===== config.mk =====
export PLATFORM = asap7
export DESIGN_NAME = k12a_alu_flags_chain
export DESIGN_NICKNAME = d
export VERILOG_FILES = /design/src/rtl/k12a_alu_flags_chain.sv
export SDC_FILE = /design/constraint.sdc
export NUM_CORES = 1
export LEC_CHECK = 0
export BUFFER_PORTS_ARGS = -buffer_cell BUFx2_ASAP7_75t_R
export CORE_ASPECT_RATIO = 0.7
export CORE_MARGIN = 0.75
export CORE_UTILIZATION = 45
export CORNER = WC
export CTS_CLUSTER_SIZE = 25
export DETAILED_ROUTE_END_ITERATION = 16
export GPL_TIMING_DRIVEN = 0
export PLACE_DENSITY = 0.76
export SYNTH_ARGS = -nofsm -noshare
export SYNTH_HDL_FRONTEND = slang
export SYNTH_SLANG_ARGS = --single-unit

===== constraint.sdc =====
# times in ps, capacitances in fF
create_clock -name clock -period 341 [get_ports clock]
set_input_delay 68.2 -clock clock [delete_from_list [all_inputs] [get_ports clock]]
set_output_delay 68.2 -clock clock [all_outputs]
set_load 2 [all_outputs]

===== src/rtl/k12a_alu_flags_chain.sv =====
// Registered ALU flag unit: derives compare flags from a WIDTH-bit adder slice,
// chains multi-precision chunks and evaluates branch conditions from the flags.
module k12a_alu_flags_chain #(
    parameter int WIDTH      = 8,
    parameter int MAX_CHUNKS = 4
) (
    input  logic             clock,
    input  logic             reset_n,
    input  logic             op_valid,
    input  logic             op_first,
    input  logic             op_last,
    input  logic             carry_init,
    input  logic             adder_carry_out,
    input  logic [WIDTH-1:0] adder_output,
    input  logic             adder_input1_msb,
    input  logic             adder_input2_msb,
    input  logic             flags_load,
    input  logic [7:0]       flags_load_data,
    input  logic [3:0]       cond_sel,
    output logic             adder_carry_in,
    output logic [7:0]       flags,
    output logic             cond_true,
    output logic             chain_active,
    output logic             protocol_error
);

    localparam int CW = $clog2(MAX_CHUNKS + 1) + 1;
    localparam logic [CW-1:0] MAX_CNT = CW'(MAX_CHUNKS);

    typedef enum logic {
        IDLE  = 1'b0,
        CHAIN = 1'b1
    } state_e;

    state_e        state_q, state_d;
    logic [7:0]    flags_q, flags_d;
    logic          carry_q, carry_d;
    logic          zero_acc_q, zero_acc_d;
    logic          lsb_q, lsb_d;
    logic          perr_q, perr_d;
    logic [CW-1:0] count_q, count_d;

    logic       chunk_zero;
    logic       res_zero;
    logic       res_lsb;
    logic       res_neg;
    logic       res_ovf;
    logic       res_ult;
    logic       res_slt;
    logic [7:0] res_flags;

    // Flag candidates for the chunk on the inputs; only committed on op_last.
    always_comb begin
        chunk_zero = (adder_output == '0);
        res_zero   = chunk_zero & (op_first | zero_acc_q);
        res_lsb    = op_first ? adder_output[0] : lsb_q;
        res_neg    = adder_output[WIDTH-1];
        res_ovf    = (adder_input1_msb ^ res_neg) & (adder_input2_msb ^ res_neg);
        res_ult    = ~adder_carry_out;
        res_slt    = res_neg ^ res_ovf;
        res_flags  = {res_slt | res_zero, res_slt, res_ult | res_zero, res_ult,
                      res_ovf, res_lsb, res_neg, res_zero};
    end

    always_comb begin
        state_d    = state_q;
        flags_d    = flags_q;
        carry_d    = carry_q;
        zero_acc_d = zero_acc_q;
        lsb_d      = lsb_q;
        count_d    = count_q;
        perr_d     = perr_q;
        if (flags_load) begin
            flags_d = flags_load_data;
            state_d = IDLE;
            count_d = '0;
        end else if (op_valid) begin
            if (op_first) begin
                // A first chunk always (re)starts an operation, even mid-chain.
                if (op_last) begin
                    flags_d = res_flags;
                    state_d = IDLE;
                    count_d = '0;
                end else begin
                    state_d    = CHAIN;
                    count_d    = CW'(1);
                    carry_d    = adder_carry_out;
                    zero_acc_d = res_zero;
                    lsb_d      = res_lsb;
                end
            end else if (state_q == IDLE) begin
                perr_d = 1'b1;
            end else if (count_q >= MAX_CNT) begin
                perr_d  = 1'b1;
                state_d = IDLE;
                count_d = '0;
            end else if (op_last) begin
                flags_d = res_flags;
                state_d = IDLE;
                count_d = '0;
            end else begin
                count_d    = count_q + CW'(1);
                carry_d    = adder_carry_out;
                zero_acc_d = res_zero;
            end
        end
    end

    always_ff @(posedge clock or negedge reset_n) begin
        if (!reset_n) begin
            state_q    <= IDLE;
            flags_q    <= 8'h00;
            carry_q    <= 1'b0;
            zero_acc_q <= 1'b1;
            lsb_q      <= 1'b0;
            count_q    <= '0;
            perr_q     <= 1'b0;
        end else begin
            state_q    <= state_d;
            flags_q    <= flags_d;
            carry_q    <= carry_d;
            zero_acc_q <= zero_acc_d;
            lsb_q      <= lsb_d;
            count_q    <= count_d;
            perr_q     <= perr_d;
        end
    end

    assign adder_carry_in = ((state_q == IDLE) || op_first) ? carry_init : carry_q;
    assign flags          = flags_q;
    assign cond_true      = flags_q[cond_sel[2:0]] ^ cond_sel[3];
    assign chain_active   = (state_q == CHAIN);
    assign protocol_error = perr_q;

endmodule


* Yosys cells after proc, flatten, opt, wreduce, memory -nomap -nowiden
Cells that the tools add are included.
** Word-level totals
- Input bits :: 30
- Register bits after elaboration :: 17
- Logic and storage cells :: 70
- Output and inout port bits :: 12
** Operators by class
- Order comparisons :: 2
- Reduce and logical (&&, ||, !) cells :: 10
- Add/subtract/negate cells :: 1
- Bitwise gates (word level) :: 14
- Mux-type cells :: 33
- Equality and inequality tests :: 3
** Operator list (number)
- 8-bit 2-to-1 mux :: 6
- 4-bit 2-to-1 mux :: 6
- 1-bit 2-to-1 mux :: 20
- 4-bit AND reduction :: 3
- 8-bit logical NOT :: 1
- 1-bit NOT :: 5
- 4-bit by 1-bit adder with 4-bit output, second input constant :: 1
- 4-bit by 3-bit >= comparator with 1-bit output, second input constant :: 1
- 3-bit by 4-bit < comparator with 1-bit output, second input constant :: 1
- 2-bit nonzero test :: 2
- 1-bit XOR :: 4
- 1-bit binary-select mux with 3-bit select :: 1
- 3-bit inequality test, second input constant :: 1
- 1-bit bitwise OR :: 3
- 3-bit AND reduction :: 1
- 3-bit nonzero test :: 1
- 1-bit bitwise AND :: 2
- 2-bit by 1-bit inequality test with 1-bit output, second input constant :: 1
- 2-bit inequality test, second input constant :: 1
- 2-bit AND reduction :: 1
- 1-bit logical OR :: 1

* Logic depth before layout (Yosys ltp)
Gate-level depths: netlist of the first run.
- Depth in word-level cells :: 10
- Gate-level depth with buffers :: 6

* Least setup slack after synthesis of the first run
OpenSTA, ideal clock, no wires.
- Path type :: input port to output port
- Start :: input port cond_sel[1]
- End :: output port cond_true
- Required time :: 272.8 ps
- Slack :: -20.0 ps
- Arrival time :: 292.8 ps
- Stages :: 6
- Path buffers :: 1
- Path through :: BUFx3 -> NAND2x1 -> OA211x2 -> OA21x2 -> AO21x1 -> XOR2x2
** On the way
- Longest elaborated chain between the ends :: 3
** Ends and longest elaborated chain
- start, declared :: line 19 : input logic [3:0] cond_sel,
- 1-bit binary-select mux with 3-bit select :: line 131 : assign cond_true = flags_q[cond_sel[2:0]] ^ cond_sel[3];
- 1-bit 2-to-1 mux (implied by the code) :: line 131
- 1-bit XOR :: line 131
- end, declared :: line 22 : output logic cond_true,
Every way passes these cells. The select of a mux whose other input is x is not followed.

* Final worst setup path of the first run
- Start :: register flags_q[3] (netlist: flags[3])
- End :: output port cond_true
** On the way
- Longest elaborated chain between the ends :: 3
** Ends and longest elaborated chain
- start, declared :: line 36 : logic [7:0] flags_q, flags_d;
- start signal, assigned :: line 120 : flags_q <= flags_d;
- 1-bit binary-select mux with 3-bit select :: line 131
- 1-bit 2-to-1 mux (implied by the code) :: line 131
- 1-bit XOR :: line 131
Every way passes these cells. The select of a mux whose other input is x is not followed.

==> results.md, run 1 <==
- Sw frac: roughly a third
- Worst Hold Class: primary input to asynchronous set/reset pin
- Post-route DRC violation count: 0
- Top cell type's share of synthesized area: roughly two fifths
- Critical path capture point type: output port
- Fmax: ~2.2 GHz
- Logic gate share of total power: ~37%
- Drt total wl: between 300 and 400 microns
- Largest area contributor in the netlist: DFFASRHQNx1
- Effective utilization at floorplan: roughly 47%
- Diode count: 0
- Area occupied by multi-input gates: between 7 and 8 sq um
- Fill cells: 185
- Synth warnings: 1
- CP required: 273 ps
- Adder-cell area share of the yosys netlist: 0%
- Final setup violation count: 5
- RSZ-0062 raised after global routing: yes
- Final Max Slew Viols: 0
- Die extent in y: around 6.3 microns
- PortBufs: 39
- CTS max path bufs: 2
- Chip Width: roughly 8.4 microns
- Storage element area: ~6.1 sq um
- Simple-gate share of the synthesized area: between 20% and 30%
- Largest net degree at the start of global routing: 17
- Number of routed nets with antenna violations: 0
- Worst-margin pin slew: about 110 ps
- Final Total Pwr: 110 uW
- Vias in the first global route: 1,268
- Worst setup SP type: register
- Fin. Hold Viols: 0
- Die Area: around 53 sq um
- Vias: approximately 1,300
- Sequential power share: between 30% and 40%
- Crit-path max FO: 2
- H-tree depth: 1
- Mean Syn Cell Area: 0.129 sq um
- Worst-Skew Late Latency: between 60 and 70 ps
- DR WL/cell: 1.44 microns
- Dominant cells by area after synthesis: DFFASRHQNx1 (41%), AO21x1 (8.8%), OA211x2 (6.2%)
- Maxcap violations: 0
- Seq/Total Area, Yosys: approximately 41%
- Layout Nets: between 200 and 250
- RD Place Congestion: ~0.53
- Switching power total: approximately 35 uW
- Status: finished with violations
- Rows: 17
- Synth unique cells: 24
- Grt ovf: 0
- Critical path arrival: between 300 and 400 ps
- Synth-to-layout area growth: 41.2%
- Core Area: roughly 31 sq um
- Commonest non-fill, non-tap cells in the layout: BUFx2 (49), INVx1 (16), DFFASRHQNx1 (16), TIEHIx1 (16), AO21x1 (15)
- Setup tns final: -150 ps
- Mapped cell area: between 10 and 15 sq um
- CTS buffer count: 3
- Clock network power share: between 20% and 30%
- Share of cells above drive strength 1: between 40% and 50%
- Slew HR: 65.2%
- Flop2flop setup slack: -14 ps
- Syn Inst Count: about 120
- Total track usage: ~8.0%
- Hold_ws: 5.96 ps
- Leak: 215 nW
- Post-synthesis register bit count: 16
- Drt pass-1 iters: 2
- Power density cells: 5240 mW/mm^2
- Violated checks: setup timing
- TritonCTS clock tree: built
- Vias per inst: between 5 and 6
- Xor and xnor area share after synthesis: 1.07%
- IO Count: 42
- Period utilization: 133%
- CTS Root Cell: BUFx2
- Peak supply drop: ~1.6 mV
- Main combinational cell family by area after synthesis: compound AO/OA/AOI/OAI gates
- Post-synthesis compound-gate area fraction: 29.3%
- Initial drt markers: 31
- Commonest non-fill, non-tap cell in the layout: BUFx2
- Clk pin slew, worst setup/hold paths: ~45 ps
- Int Power: 75.2 uW
- Final WS setup: -112 ps
- Minimum clock period: ~450 ps
- Kind of critical path: register to output port
- First-pass GRT wire length: between 500 and 600 microns
- Setup Skew: ~5.6 ps
- Clock sinks: 16
- DP HPWL: 250 microns
[sequential cells by signal, summed over array words and instances (netlist names)]
name / flops
carry_q: 1
zero_acc_q: 1
protocol_error: 1
chain_active: 1
lsb_q: 1
flags: 8
count_q: 3
[worst paths after layout]
kind / cells after the start / start / endpoint
max reg2reg: 6 / chain_active / flags[1]
min: 1 / reset_n / carry_q
min reg2reg: 1 / protocol_error / protocol_error
max in group asynchronous: 1 / reset_n / zero_acc_q
min in group clock: 2 / adder_carry_out / carry_q
max: 6 / flags[3] / cond_true
[kinds of logic after synthesis]
group / Yosys count
simple gates: 34
xor+xnor: 1
flops: 16
compound gates: 42
buf+inv: 22
other cells: 1
[per-layer routing]
layer | global-route usage [%] | routed length [microns] | vias up
M6 | 0 | 0 | 0
M3 | 14.0 | 141 | 70
M7 | 0 | 0 | -
M5 | 3.10 | 16 | 0
M2 | 18.7 | 124 | 681
M4 | 3.85 | 33 | 23
M1 | - | - | 514
[through the flow]
stage | cell area (sq um) | utilization, % | worst slack (ps) | instances
floorplan | 15.7 | - | -12.8 | 131
global placement | 19.5 | 62.0 | -36.6 | 204
detailed placement | 19.5 | 62.0 | -38.3 | 204
CTS | 20.6 | 65.4 | -112 | 214
global route | 21.1 | 67.0 | -124 | 219
finish | 21.1 | 67.0 | -112 | 219
[cells in the mapped netlist (all sizes together)]
| cell | instances |
|---|---|
| AND2 | 6 |
| AND3 | 4 |
| AO21 | 20 |
| AO22 | 1 |
| AO32 | 1 |
| AOI21 | 3 |
| AOI211 | 1 |
| BUF | 4 |
| DFFASRHQN | 16 |
| INV | 18 |
| NAND2 | 7 |
| NOR2 | 10 |
| NOR3 | 1 |
| OA21 | 6 |
| OA211 | 8 |
| OAI21 | 2 |
| OR3 | 3 |
| OR4 | 3 |
| TIEHI | 1 |
| XOR2 | 1 |
[worst max-delay path, cell delays in order (launching register included)]
cell and delay [ps]:
DFFASRHQNx1 103, NAND2x1 18, OA211x2 52, OA21x2 37, AO21x1 35, XOR2x2 51
BUFx6f 25
[cell type report]
type	count	share of cell area [%]
Multi-Input combinational cell	77	36.5
Sequential cell	16	28.7
Timing Repair Buffer	51	19.1
Tap cell	34	4.70
Inverter	18	4.01
Tie cell	16	3.32
Clock buffer	4	1.87
Buffer	3	1.73
[power by group through the flow]
stage	registers, mW	clock network (mW)	logic, mW
after floorplan	0.0420	0	0.0242
after global placement	0.0423	0	0.0354
after detailed placement	0.0424	0	0.0359
after CTS	0.0412	0.0287	0.0391
after global routing	0.0416	0.0303	0.0432
final	0.0412	0.0284	0.0409
[repair_timing]
item / 4_1_cts / 5_1_grt
endpoints found under the setup margin: 3 / 14
pin swaps: 7 / 9
setup buffers: 6 / 6
hold buffers: 0 / 0
resized for setup: 7 / 5
cloned: 0 / 0
No activity file was read; power rests on OpenSTA's default activity.
==> run 2, diff against run 1 <==
--- a/config.mk
+++ b/config.mk
@@ -5,7 +5,7 @@
 export SDC_FILE = /design/constraint.sdc
 export NUM_CORES = 1
 export LEC_CHECK = 0
-export BUFFER_PORTS_ARGS = -buffer_cell BUFx2_ASAP7_75t_R
+export BUFFER_PORTS_ARGS = -buffer_cell BUFx4_ASAP7_75t_R
 export CORE_ASPECT_RATIO = 0.7
 export CORE_MARGIN = 0.75
 export CORE_UTILIZATION = 45
==> run 2 against run 1 <==
Maximum frequency hardly changed. Wire length is 2.5% lower. Largest cell class unchanged. The flow still finishes with violations (setup timing). Core utilization is 1.8 points higher. First-iteration DRC count is 16% higher. Total power is 2.4% higher.
==> results.md, run 2 (same netlist as run 1, synthesis figures left out) <==
- Status: finished with violations
- Violated checks: setup timing
- Chip Width: between 8 and 9 microns
- Final core occ: 68.8%
- Maxcap violations: 0
- Rows: 17
- Largest net degree at the start of global routing: 17
- Flop2flop setup slack: -16 ps
- Effective utilization at floorplan: a little under half
- Worst setup SP type: register
- CTS Root Cell: BUFx2
- CP required: 273 ps
- Setup Skew: between 6 and 7 ps
- Synth-to-layout area growth: 44.9%
- PortBufs: 39
- Final Max Slew Viols: 0
- Final WS setup: -111 ps
- Layout Nets: 211
- RSZ-0062 raised after global routing: yes
- Peak supply drop: approximately 1.5 mV
- Drt total wl: roughly 310 microns
- Switching power total: 35.1 uW
- Power density cells: about 5200 mW/mm^2
- Clock sinks: 16
- Setup tns final: -136 ps
- Vias in the first global route: 1,276
- Kind of critical path: register to output port
- Post-DP Area: ~21 sq um
- TritonCTS clock tree: built
- Die extent in y: between 6 and 7 microns
- Final Total Pwr: 113 uW
- Total track usage: under 10%
- Sw frac: just over 30%
- Crit-path slowest cell: DFFASRHQNx1
- Commonest non-fill, non-tap cell in the layout: BUFx4
- CP startpoint: flags[3]
- Setup Slack @ Placement: -44.8 ps
- CTS max path bufs: 2
- Fmax: 2.21 GHz
- Number of routed nets with antenna violations: 0
- Core Area: 31.5 sq um
- Clk pin slew, worst setup/hold paths: roughly 47 ps
- Non-Filler Cell Area, Final: 21.7 sq um
- Crit-path max FO: 2
- Vias per inst: roughly 6.1
- Critical path capture point type: output port
- Fin. Hold Viols: 0
- Drt pass-1 iters: 2
- Post-route DRC violation count: 0
- Vias: 1,295
- H-tree depth: 1
- DR WL/cell: 1.44 microns
- RD Place Congestion: roughly 0.56
- First-pass GRT wire length: approximately 530 microns
- Minimum clock period: ~450 ps
- IO Count: 42
- Reg-to-Reg Start: chain_active
- Crit path to: cond_true
- Die Area: about 53 sq um
- Slowest cell delay on critical path: 102 ps
- Share of cells above drive strength 1: a little under half
- DP HPWL: between 200 and 300 microns
- Critical-path cell list: NAND2x1, OA211x2, OA21x2, AO21x1, XOR2x2, BUFx6f
- Grt ovf: 0
- Slew HR: 71.6%
- Final setup violation count: 4
- Commonest non-fill, non-tap cells in the layout: BUFx4 (37), INVx1 (16), DFFASRHQNx1 (16), TIEHIx1 (16), AO21x1 (15)
- Critical path arrival: roughly 380 ps
- Worst Hold Class: primary input to asynchronous set/reset pin
- Diode count: 0
- CTS buffer count: 3
- Max reg flops: 8
- Sequential power share: a little over a third
- Int Power: 77.9 uW
- Clock network power share: roughly 26%
- Worst-Skew Late Latency: 66 ps
- Logic gate share of total power: 38.0%
- Reg-to-Reg End: flags[1]
- Period utilization: 133%
- Leak: 229 nW
- Worst-margin pin slew: between 90 and 100 ps
- Reg2Reg Depth: 6
- Initial drt markers: 36
-- run 2: cell count changes in the layout (fill, tap and decap cells not counted) --
cell / delta
BUFx2: -39
BUFx3: -1
BUFx6f: -2
BUFx4: +37
-- run 2: worst max-delay path, delay by kind of cell, from the launching register on --
family	cells	cell delay, ps
AND/OR/NAND/NOR	1	16
XOR/XNOR	1	51
buffers and inverters	1	25
AO/OA/AOI/OAI	3	125
flip-flops	1	102
-- run 2: what timing repair did --
| action | CTS | global route |
|---|---|---|
| endpoints found under the hold margin | 0 | 9 |
| cloned | 0 | 0 |
| setup buffers | 3 | 3 |
| pin swaps | 7 | 7 |
| hold buffers | 0 | 1 |
| setup endpoints to repair | 3 | 13 |
| resized for setup | 4 | 2 |
-- run 2: metrics by stage --
step           instances  hold slack, ps
6_report             214            22.7
4_1_cts              211            1.23
5_1_grt              214            19.7
3_3_place_gp         204            81.7
2_1_floorplan        131            25.4
3_5_place_dp         204            82.2
-- run 2: area by class of cell --
cell class / count / area [sq um]
multi-input cells: 77 / 7.70
plain buffers: 3 / 0.365
inverters: 18 / 0.846
repair buffers: 46 / 4.59
fillers: 183 / 9.83
tie cells: 16 / 0.700
flip-flops and latches: 16 / 6.07
well taps: 34 / 0.991
clock buffers: 4 / 0.394
-- run 2: metal layers --
| metal | track usage, % | wire [microns] | vias to the layer above |
|---|---|---|---|
| M1 | - | - | 504 |
| M2 | 19.2 | 129 | 689 |
| M3 | 13.7 | 131 | 81 |
| M4 | 3.37 | 33 | 21 |
| M5 | 2.29 | 13 | 0 |
| M6 | 0 | 0 | 0 |
| M7 | 0 | 0 | - |
-- run 2: worst min path at each step --
stage | slack, ps | start | cells past startpoint | to
2_1_floorplan | 25 | reset_n | 0 | zero_acc_q
3_3_place_gp | 82 | protocol_error | 1 | protocol_error
3_5_place_dp | 82 | protocol_error | 1 | protocol_error
4_1_cts | 1 | reset_n | 1 | carry_q
5_1_grt | 20 | reset_n | 2 | chain_active
6_report | 23 | reset_n | 2 | carry_q
-- run 2: power groups by stage --
| stage | logic [mW] | clock network (mW) | registers, mW |
|---|---|---|---|
| floorplan | 0.0242 | 0 | 0.0420 |
| global placement | 0.0401 | 0 | 0.0423 |
| detailed placement | 0.0405 | 0 | 0.0424 |
| CTS | 0.0423 | 0.0291 | 0.0412 |
| global route | 0.0454 | 0.0307 | 0.0415 |
| finish | 0.0430 | 0.0289 | 0.0412 |
